File: src/rtl/b1to8_demuxer_hs_if.sv
// rtl/b1to8_demuxer_hs_if.sv - handshake and slot-output bundle for the 1-to-8 serial demuxer
interface b1to8_demuxer_hs_if;
    logic       x0;
    logic [2:0] b2_b0;
    logic       auto;
    logic       clr;
    logic       dav_;
    logic       rfd;
    logic [7:0] z7_z0;
    logic       full;
    logic [2:0] ptr;

    modport master (
        output x0, b2_b0, auto, clr, dav_,
        input  rfd, z7_z0, full, ptr
    );

    modport slave (
        input  x0, b2_b0, auto, clr, dav_,
        output rfd, z7_z0, full, ptr
    );
endinterface

File: src/rtl/b1to8_demuxer_hs.sv
// rtl/b1to8_demuxer_hs.sv - 1-to-8 serial bit demuxer with dav_/rfd handshake (optional TRISTATE_OUT_EN)
module b1to8_demuxer_hs (
    input  logic                  clock,
    input  logic                  reset_,
    b1to8_demuxer_hs_if.slave     bus
);
    typedef enum logic {ATTESA, FINE} state_t;

    state_t     state;
    logic [7:0] d;
    logic [7:0] v;
    logic [2:0] p;
    logic       rfd_q;
    logic       armed;
    logic [2:0] a;

    assign a = bus.auto ? p : bus.b2_b0;

    // armed blocks a strobe still held low across reset release from capturing
    always_ff @(posedge clock or negedge reset_) begin
        if (!reset_) begin
            state <= ATTESA;
            rfd_q <= 1'b1;
            d     <= 8'h00;
            v     <= 8'h00;
            p     <= 3'd0;
            armed <= 1'b0;
        end else begin
            if (bus.dav_)
                armed <= 1'b1;
            case (state)
                ATTESA: begin
                    if (!bus.dav_ && armed) begin
                        d[a]  <= bus.x0;
                        v[a]  <= 1'b1;
                        rfd_q <= 1'b0;
                        state <= FINE;
                    end else begin
                        rfd_q <= 1'b1;
                    end
                end
                FINE: begin
                    if (bus.dav_) begin
                        rfd_q <= 1'b1;
                        state <= ATTESA;
                        if (bus.auto)
                            p <= p + 3'd1;
                    end else begin
                        rfd_q <= 1'b0;
                    end
                end
                default: state <= ATTESA;
            endcase
            // clear wins over a same-edge capture or pointer increment
            if (bus.clr) begin
                v <= 8'h00;
                p <= 3'd0;
            end
        end
    end

    assign bus.rfd  = rfd_q;
    assign bus.full = &v;
    assign bus.ptr  = p;

`ifdef TRISTATE_OUT_EN
    for (genvar i = 0; i < 8; i++) begin : g_slot
        assign bus.z7_z0[i] = v[i] ? d[i] : 1'bz;
    end
`else
    assign bus.z7_z0 = d;
`endif
endmodule

File: src/flat_wrapper.sv
// flat-port wrapper written by rule: the top's interface ports become plain ports
module b1to8_demuxer_hs_flat 
  (clock, reset_, bus_x0, bus_b2_b0, bus_auto, bus_clr, bus_dav_, bus_rfd, bus_z7_z0, bus_full, bus_ptr);
  b1to8_demuxer_hs_if bus_i ();
  input  logic clock;
  input  logic reset_;
  input wire logic [$bits(bus_i.x0)-1:0] bus_x0;
  input wire logic [$bits(bus_i.b2_b0)-1:0] bus_b2_b0;
  input wire logic [$bits(bus_i.auto)-1:0] bus_auto;
  input wire logic [$bits(bus_i.clr)-1:0] bus_clr;
  input wire logic [$bits(bus_i.dav_)-1:0] bus_dav_;
  output wire logic [$bits(bus_i.rfd)-1:0] bus_rfd;
  output wire logic [$bits(bus_i.z7_z0)-1:0] bus_z7_z0;
  output wire logic [$bits(bus_i.full)-1:0] bus_full;
  output wire logic [$bits(bus_i.ptr)-1:0] bus_ptr;
  assign bus_i.x0 = bus_x0;
  assign bus_i.b2_b0 = bus_b2_b0;
  assign bus_i.auto = bus_auto;
  assign bus_i.clr = bus_clr;
  assign bus_i.dav_ = bus_dav_;
  assign bus_rfd = bus_i.rfd;
  assign bus_z7_z0 = bus_i.z7_z0;
  assign bus_full = bus_i.full;
  assign bus_ptr = bus_i.ptr;
  b1to8_demuxer_hs u_core (.clock(clock), .reset_(reset_), .bus(bus_i));
endmodule
File: config.mk
export PLATFORM = ihp-sg13g2
export DESIGN_NAME = b1to8_demuxer_hs_flat
export DESIGN_NICKNAME = d
export VERILOG_FILES = /design/src/rtl/b1to8_demuxer_hs_if.sv /design/src/rtl/b1to8_demuxer_hs.sv /design/src/flat_wrapper.sv
export SDC_FILE = /design/constraint.sdc
export NUM_CORES = 1
export LEC_CHECK = 0
export BUFFER_PORTS_ARGS = -buffer_cell sg13g2_buf_4
export CAP_MARGIN = 10
export CORE_MARGIN = 20
export CORE_UTILIZATION = 40
export DETAILED_ROUTE_END_ITERATION = 6
export PLACE_DENSITY = 0.62
export SLEW_MARGIN = 20
export SYNTH_ARGS = -nofsm -noshare
export SYNTH_HDL_FRONTEND = slang
export SYNTH_SLANG_ARGS = --single-unit
File: constraint.sdc
create_clock -name clock -period 1 [get_ports clock]
set_input_delay 0.3 -clock clock [delete_from_list [all_inputs] [get_ports clock]]
set_output_delay 0.3 -clock clock [all_outputs]
set_load 0.01 [all_outputs]
==> flow_summary.toml, run 1 <==
[status]
status = "finished, violations left"
violations = "setup timing"

[layout]
synthToLayoutAreaGrowth_pct = 24.62
antennaDiodeCount = 0
drive_gt1_share_pct = 28.91
nets = 137
fin_util_pct = 55.03

[worst_setup_path]
reg2reg_from = "u_core.bus.ptr[0]$_DFFE_PN0P_"
startpoint_type = "flop"
crit_required_ns = 0.70
endpoint_kind = "output pin"
critPathLaunch = "u_core.v[6]$_DFFE_PN0P_"
cp_data_arrival_time_ns = 0.73
crit_type = "flop to output pin"
critPathMaxFanout = 2

[route]
first_pass_iters = 4
vias_per_cell = 5.609
wl_per_cell_um = 23.40
antenna_left = 0
vias = 718
remaining_drc_errors = 0
first_iter_violations = 48
totalWireLength_um = 2995

[sta]
fin_skew_ns = 0.004444
setup_tns_ns = -0.02705
finalCritPeriodShare_pct = 102.7
layout_setup_ws_ns = -0.02705
hold_viol_final = 0
slew_headroom_pct = 93.55
tightest_slew_ns = 0.1617
min_period_ns = 1.027
fanout_violations = 0
max_freq_mhz = 973.7
timing.final.setup_violations = 1
rsz0062_at_grt = "true"
drv_slew = 0

[synth]
synthCells = 90
synth-seq-cells = 22
synth.most_common_cell = "dfrbpq_1"
syn_area_um2 = 1769
synth_area_leaders = "dfrbpq_1 (61%), mux2_1 (7.2%), a21oi_1 (4.6%), inv_1 (4.0%), nand2_1 (3.3%)"
synthTopCellsByCount = "dfrbpq_1 (22), inv_1 (13), a21oi_1 (9)"
yosysWarnings = 1
synth-main-ff-cell = "dfrbpq_1"
yosysSeqAreaShare_pct = 60.92
avgSynthCellArea_um2 = 19.66
synth_nets = 99
synth_top_area_share_pct = 60.92
ys_types = 22
synth_top_area_cell = "dfrbpq_1"

[global_routing]
grt.total_usage_pct = 4.188
grt_overflow = 0
grt_max_degree = 9
grt_antenna_before_repair = 0
first_global_vias = 774
grt_pass1_wl_um = 4896

[min_path]
min_path_type = "input pin to flop"
min_from = "bus_clr"

[floorplan]
core.rowCount = 16
io_pins = 22
taps = 0
die_h_um = 106.5
die_w_um = 106.5
die_area_um2 = 11340
initial_core_util_pct = 44.16
core_area_um2 = 4006

[clock_tree]
clk_pin_slew_worst_paths_ns = 0.06
cts_tree = "done"
ctsHoldBuffers = 0
clockBufferDepth = 2
numCtsBuffers = 5
clock_sinks = 22
htreeDepth = 2
clk_latency_ns = 0.20
root_buffer = "buf_2"

[placement]
io_buffers = 21
post-dp-hpwl_um = 2379
place_congestion = 0.5179

[power_and_ir_drop]
ir_drop_mv = 5.382
p_leak_nw = 122.4
powerDensity_nw_per_um2 = 830.1

[flow_run]
drv_cap = 0
## cells by family (layout without fill, tap and decap cells)
logic type / after synthesis / count (layout) / share of synthesized area (%)
DFF: 22 / 22 / 60.92
buffers and inverters: 15 / 53 / 5.744
and+or+nand+nor: 28 / 28 / 14.56
muxes: 9 / 9 / 9.436
AOI/OAI and AO/OA: 13 / 13 / 6.872
xor gates and xnor gates: 3 / 3 / 2.462
## area by class of cell
cell class	count	area, µm²
inverter	13	70.76
sequential	22	1080
clock buffer	5	45.36
fill	233	1802
timing repair buffer	33	397.4
multi-input combinational	53	600.6
clock inverter	2	10.89
## worst max-delay path, cell delays in order (launching register included)
cell and delay, ns:
dfrbpq_1 0.20, nand4_1 0.13, nor2_1 0.09, buf_4 0.11
## report_power, final
group	total (mW)	internal (mW)	switching (mW)
logic	0.226	0.141	0.0850
clock network	0.289	0.106	0.183
registers	1.31	1.28	0.0320
total	1.83	1.53	0.300
## registers in the layout, summed over array words and instances (netlist names)
register and cells:
u_core.armed 1, u_core.bus.ptr 3, u_core.bus.rfd 1, u_core.bus.z7_z0 8
u_core.state 1, u_core.v 8
## placed cells by master (no fill, tap or decap), types with 2 or more instances in the layout
master / instances
xnor2_1: 2
dfrbpq_1: 21
o21ai_1: 3
nand3_1: 2
nand2_2: 3
mux2_2: 2
nand2_1: 5
buf_4: 21
nor2_1: 7
buf_2: 8
nand4_1: 3
inv_1: 15
a21oi_1: 9
nand3b_1: 2
buf_1: 9
mux2_1: 7
## timing repair
item | CTS | global route
setup buffers | 2 | 3
gates resized for setup | 0 | 4
endpoints found under the setup margin | 1 | 5
pin swaps | 2 | 4
## through the flow
stage,instances,cell area (µm²),hold slack (ns),power (mW),setup slack [ns]
final,128,2205,0.2425,1.830,-0.02705
after global routing,128,2205,0.2250,1.898,-0.1057
after CTS,125,2168,0.2382,1.844,-0.06955
after detailed placement,116,2097,0.2873,1.561,-0.1366
after global placement,116,2097,0.2854,1.559,-0.1111
after floorplan,90,1791,0.2635,1.419,-0.04721
## final timing paths
kind	to	slack [ns]	cells past startpoint
setup / recovery	bus_full	-0.03	3
hold / removal	u_core.bus.ptr[1]$_DFFE_PN0P_	0.24	2
hold reg to reg	u_core.v[5]$_DFFE_PN0P_	0.30	2
max in group asynchronous	u_core.v[6]$_DFFE_PN0P_	0.47	2
setup reg to reg	u_core.bus.z7_z0[2]$_DFFE_PN0P_	0.04	5
min in group asynchronous	u_core.bus.z7_z0[0]$_DFFE_PN0P_	0.30	1
## layer usage
metal / routed length [µm] / global-route usage [%] / vias up
Metal5: 0 / 0 / -
Metal4: 62 / 0 / 0
Metal3: 1418 / 6.719 / 9
Metal2: 1514 / 10.51 / 319
Metal1: - / - / 390
Power figures use the tool's default switching activity.
==> run 2: changes to the inputs <==
--- a/config.mk
+++ b/config.mk
@@ -5,12 +5,13 @@
 export SDC_FILE = /design/constraint.sdc
 export NUM_CORES = 1
 export LEC_CHECK = 0
-export BUFFER_PORTS_ARGS = -buffer_cell sg13g2_buf_4
 export CAP_MARGIN = 10
 export CORE_MARGIN = 20
 export CORE_UTILIZATION = 40
 export DETAILED_ROUTE_END_ITERATION = 6
-export PLACE_DENSITY = 0.62
+export DONT_BUFFER_PORTS = 1
+export PLACE_DENSITY = 0.56
+export REMOVE_ABC_BUFFERS = 1
 export SLEW_MARGIN = 20
 export SYNTH_ARGS = -nofsm -noshare
 export SYNTH_HDL_FRONTEND = slang
==> flow_summary.toml, run 2 (synthesized netlist as in run 1, its figures left out) <==
[status]
status = "completed"

[route]
first_pass_iters = 4
totalWireLength_um = 2825
remaining_drc_errors = 0
vias_per_cell = 6.143
antenna_left = 0
first_iter_violations = 18
dr_wl_metal4_um = 0
dr_wl_metal3_um = 1351
wl_per_cell_um = 28.83
vias = 602
wl_metal2_um = 1474

[worst_setup_path]
crit_type = "flop to output pin"
critPathMaxFanout = 2
cp_slowest_cell = "dfrbpq_1"
path_cells = "nand4_1, nor2_2"
cp_slowest_stage_delay_ns = 0.20
endpoint_kind = "output pin"
crit_required_ns = 0.70
startpoint_type = "flop"
cp_data_arrival_time_ns = 0.70

[clock_tree]
clock_sinks = 22
clockBufferDepth = 2
clk_pin_slew_worst_paths_ns = 0.07
clk_latency_ns = 0.20
htreeDepth = 2
ctsHoldBuffers = 0
numCtsBuffers = 5
cts_tree = "done"
root_buffer = "buf_2"

[sta]
finalCritPeriodShare_pct = 99.51
fin_skew_ns = 0.004830
rsz0062_at_grt = "true"
max_freq_mhz = 1005
slew_headroom_pct = 90.27
layout_setup_ws_ns = 0.004896
setup_tns_ns = 0
min_period_ns = 0.9951
timing.final.setup_violations = 0
hold_viol_final = 0
fanout_violations = 0
tightest_slew_ns = 0.2439
drv_slew = 0

[layout]
drive_gt1_share_pct = 14.29
final_common_cell = "dfrbpq_1"
finish.instance_area_um2 = 1831
instances_no_fill = 98
num-fill-cells = 244
multi_input_area_um2 = 600.6
synthToLayoutAreaGrowth_pct = 3.487
antennaDiodeCount = 0
layout_common_cells = "dfrbpq_1 (20), inv_1 (15), a21oi_1 (9)"
fin_util_pct = 45.70
nets = 107
regArea_um2 = 1081

[power_and_ir_drop]
p_leak_nw = 140.7
powerDensity_nw_per_um2 = 926.3
ir_drop_mv = 4.440

[placement]
place_congestion = 0.5159
placed_cells = 89
post_dp_cell_area_um2 = 1745
dp_slack_ns = -0.08165
io_buffers = 0
post-dp-hpwl_um = 2100

[flow_run]
drv_cap = 0

[global_routing]
grt.total_usage_pct = 3.784
grt_pass1_wl_um = 4298
first_global_vias = 616
grt_overflow = 0
grt_max_degree = 23
grt_antenna_before_repair = 0

[floorplan]
initial_core_util_pct = 44.16
io_pins = 22
die_area_um2 = 11340
core.rowCount = 16
die_w_um = 106.5
taps = 0
die_h_um = 106.5
core_area_um2 = 4006

[min_path]
min_path_type = "input pin to flop"
==> run 2: cell types whose count changed in the layout (fill, tap and decap cells not counted), sizes merged <==
cell  delta
buf     -30
==> run 2: worst paths after layout <==
path                                          startpoint                         endpoint  slack [ns]  depth (start not counted)
setup reg to reg           u_core.bus.ptr[0]$_DFFE_PN0P_  u_core.bus.z7_z0[6]$_DFFE_PN0P_        0.06                          4
hold reg to reg                  u_core.v[7]$_DFFE_PN0P_          u_core.v[7]$_DFFE_PN0P_        0.29                          2
setup / recovery                 u_core.v[3]$_DFFE_PN0P_                         bus_full       0.005                          2
min in group asynchronous                         reset_    u_core.bus.ptr[2]$_DFFE_PN0P_        0.20                          0
hold / removal                                   bus_clr          u_core.v[4]$_DFFE_PN0P_        0.15                          1
max in group asynchronous                         reset_          u_core.v[6]$_DFFE_PN0P_        0.78                          0
==> run 2: power breakdown <==
part,internal [mW],switching [mW]
Combinational,0.0501,0.0239
Clock,0.106,0.180
Sequential,1.28,0.0516
Total,1.44,0.255
==> run 2: layout make-up <==
type | count | area share, %
multi-input combinational | 53 | 32.80
clock inverter | 2 | 0.5946
inverter | 13 | 3.865
timing repair buffer | 3 | 1.189
sequential | 22 | 59.07
clock buffer | 5 | 2.478
==> run 2: worst max-delay path: cells and delay by family (launching register included) <==
family	cells	cell delay, ns
DFF	1	0.20
and+or+nand+nor	2	0.30
==> run 2: what timing repair did <==
item,CTS,global route
setup endpoints to repair,0,3
setup buffers,0,2
hold endpoints to repair,0,0
resized for setup,0,5
==> run 2: stage by stage <==
stage | total power, mW | hold slack [ns]
6_report | 1.696 | 0.1450
3_3_place_gp | 1.435 | 0.2740
3_5_place_dp | 1.436 | 0.2774
2_1_floorplan | 1.406 | 0.2634
5_1_grt | 1.755 | 0.1207
4_1_cts | 1.715 | 0.1395
==> run 2: metal layers <==
| metal | share of wire (%) | GRT usage, % | up-vias |
|---|---|---|---|
| Metal1 | - | - | 328 |
| Metal2 | 52 | 9.194 | 274 |
| Metal3 | 48 | 6.293 | 0 |
| Metal4 | 0 | 0 | 0 |
| Metal5 | 0 | 0 | - |
==> run 3: changes to the inputs <==
==> constraint.sdc (replaced) <==
create_clock -name clock -period 1 [get_ports clock]
set_input_delay 0.3 -clock clock [delete_from_list [all_inputs] [get_ports clock]]
set_output_delay 0.3 -clock clock [all_outputs]
set_load 0.05 [all_outputs]
==> flow_summary.toml, run 3 (synthesized netlist as in run 1, its figures left out) <==
[route]
antenna_left = 0
vias = 617
first_pass_iters = 4
totalWireLength_um = 2871
remaining_drc_errors = 0
wl_per_cell_um = 29.00
first_iter_violations = 25
vias_per_cell = 6.232

[placement]
post-dp-hpwl_um = 2192
dp_slack_ns = -0.07248
post_dp_cell_area_um2 = 1774
io_buffers = 0
place_congestion = 0.5187

[power_and_ir_drop]
total_power_mw = 1.805
powerDensity_nw_per_um2 = 982.9
p_leak_nw = 141.0
ir_drop_mv = 4.636

[worst_setup_path]
cp_slowest_cell = "dfrbpq_1"
cp_num_buf_inv = 1
ff2ff_path_depth = 4
endpoint_kind = "output pin"
path_cells = "nand4_1, nor2_1, buf_4"
startpoint_type = "flop"
crit_type = "flop to output pin"
cp_slowest_stage_delay_ns = 0.21
path_delay_family = "simple AND/OR/NAND/NOR gates"
worst-path-stages = 3
critPathMaxFanout = 2
crit_required_ns = 0.70
cp_data_arrival_time_ns = 0.77

[floorplan]
die_w_um = 106.5
core.rowCount = 16
die_area_um2 = 11340
io_pins = 22
taps = 0
die_h_um = 106.5
initial_core_util_pct = 44.16
core_area_um2 = 4006

[clock_tree]
clock_sinks = 22
cts_tree = "done"
root_buffer = "buf_2"
ctsHoldBuffers = 0
clk_pin_slew_worst_paths_ns = 0.06
clk_latency_ns = 0.20
htreeDepth = 2
numCtsBuffers = 5
clockBufferDepth = 2

[flow_run]
drv_cap = 0

[global_routing]
grt_overflow = 0
grt.total_usage_pct = 4.000
grt_max_degree = 23
first_global_vias = 682
grt_antenna_before_repair = 0
grt_pass1_wl_um = 4557

[sta]
fanout_violations = 0
max_freq_mhz = 937.7
tightest_slew_ns = 0.2530
rsz0062_at_grt = "true"
min_period_ns = 1.066
slew_headroom_pct = 89.91
drv_slew = 0
layout_setup_ws_ns = -0.06646
fin_skew_ns = 0.002560
finalCritPeriodShare_pct = 106.6
hold_slack_ns = 0.1476
hold_viol_final = 0
timing.final.setup_violations = 1

[layout]
synthToLayoutAreaGrowth_pct = 3.795
multi_input_area_um2 = 589.7
layout_common_cells = "dfrbpq_1 (22), inv_1 (15), a21oi_1 (9)"
nets = 108
antennaDiodeCount = 0
final_common_cell = "dfrbpq_1"
num-fill-cells = 244
drive_gt1_share_pct = 13.13
finish.instance_area_um2 = 1836
regArea_um2 = 1078
fin_util_pct = 45.83

[min_path]
whs_path_depth = 1
min_path_type = "input pin to flop"

[status]
status = "finished, violations left"
violations = "setup timing"
[run 3: cell count changes in the layout (fill, tap and decap cells not counted), moves of 2 or more]
cell / change
buf_1: -3
buf_2: +3
dfrbpq_1: +2
dfrbpq_2: -2
nand2_1: +2
nand2_2: -2
[run 3: final cells by class]
type / count / share of cell area, %
clock buffers: 5 / 2.470
clock inverters: 2 / 0.5929
inverters: 13 / 3.854
multi-input cells: 53 / 32.11
flip-flops and latches: 22 / 58.70
repair buffers: 4 / 2.273
[run 3: timing repair]
| item | CTS | global route |
|---|---|---|
| setup buffers | 0 | 0 |
| endpoints found under the setup margin | 1 | 5 |
| resized for setup | 0 | 3 |
[run 3: worst paths after layout]
| path | from | endpoint | slack [ns] |
|---|---|---|---|
| min in group asynchronous | reset_ | u_core.bus.ptr[2]$_DFFE_PN0P_ | 0.20 |
| hold reg to reg | u_core.v[7]$_DFFE_PN0P_ | u_core.v[7]$_DFFE_PN0P_ | 0.29 |
| max in group asynchronous | reset_ | u_core.bus.z7_z0[2]$_DFFE_PN0P_ | 0.78 |
| hold / removal | bus_clr | u_core.v[4]$_DFFE_PN0P_ | 0.15 |
| setup / recovery | u_core.v[3]$_DFFE_PN0P_ | bus_full | -0.07 |
| setup reg to reg | u_core.bus.ptr[0]$_DFFE_PN0P_ | u_core.bus.z7_z0[2]$_DFFE_PN0P_ | 0.07 |
[run 3: routing by layer]
layer   wire (µm)  share of wire, %  track usage [%]  vias up
Metal3       1404                49            6.817        2
Metal4         13              0.45                0        0
Metal2       1453                51            9.501      284
Metal1          -                 -                -      331
Metal5          0                 0                0        -
[run 3: through the flow]
stage | cells | TNS [ns]
floorplan | 88 | -0.004257
global placement | 92 | -0.1457
detailed placement | 92 | -0.2254
CTS | 99 | -0.08350
global route | 99 | -0.1131
finish | 99 | -0.06646
[run 3: power by group]
| part | internal [mW] | total, mW | switching (mW) |
|---|---|---|---|
| clock | 0.106 | 0.284 | 0.178 |
| sequential | 1.28 | 1.44 | 0.156 |
| combinational | 0.0503 | 0.0804 | 0.0301 |
| total | 1.44 | 1.80 | 0.364 |
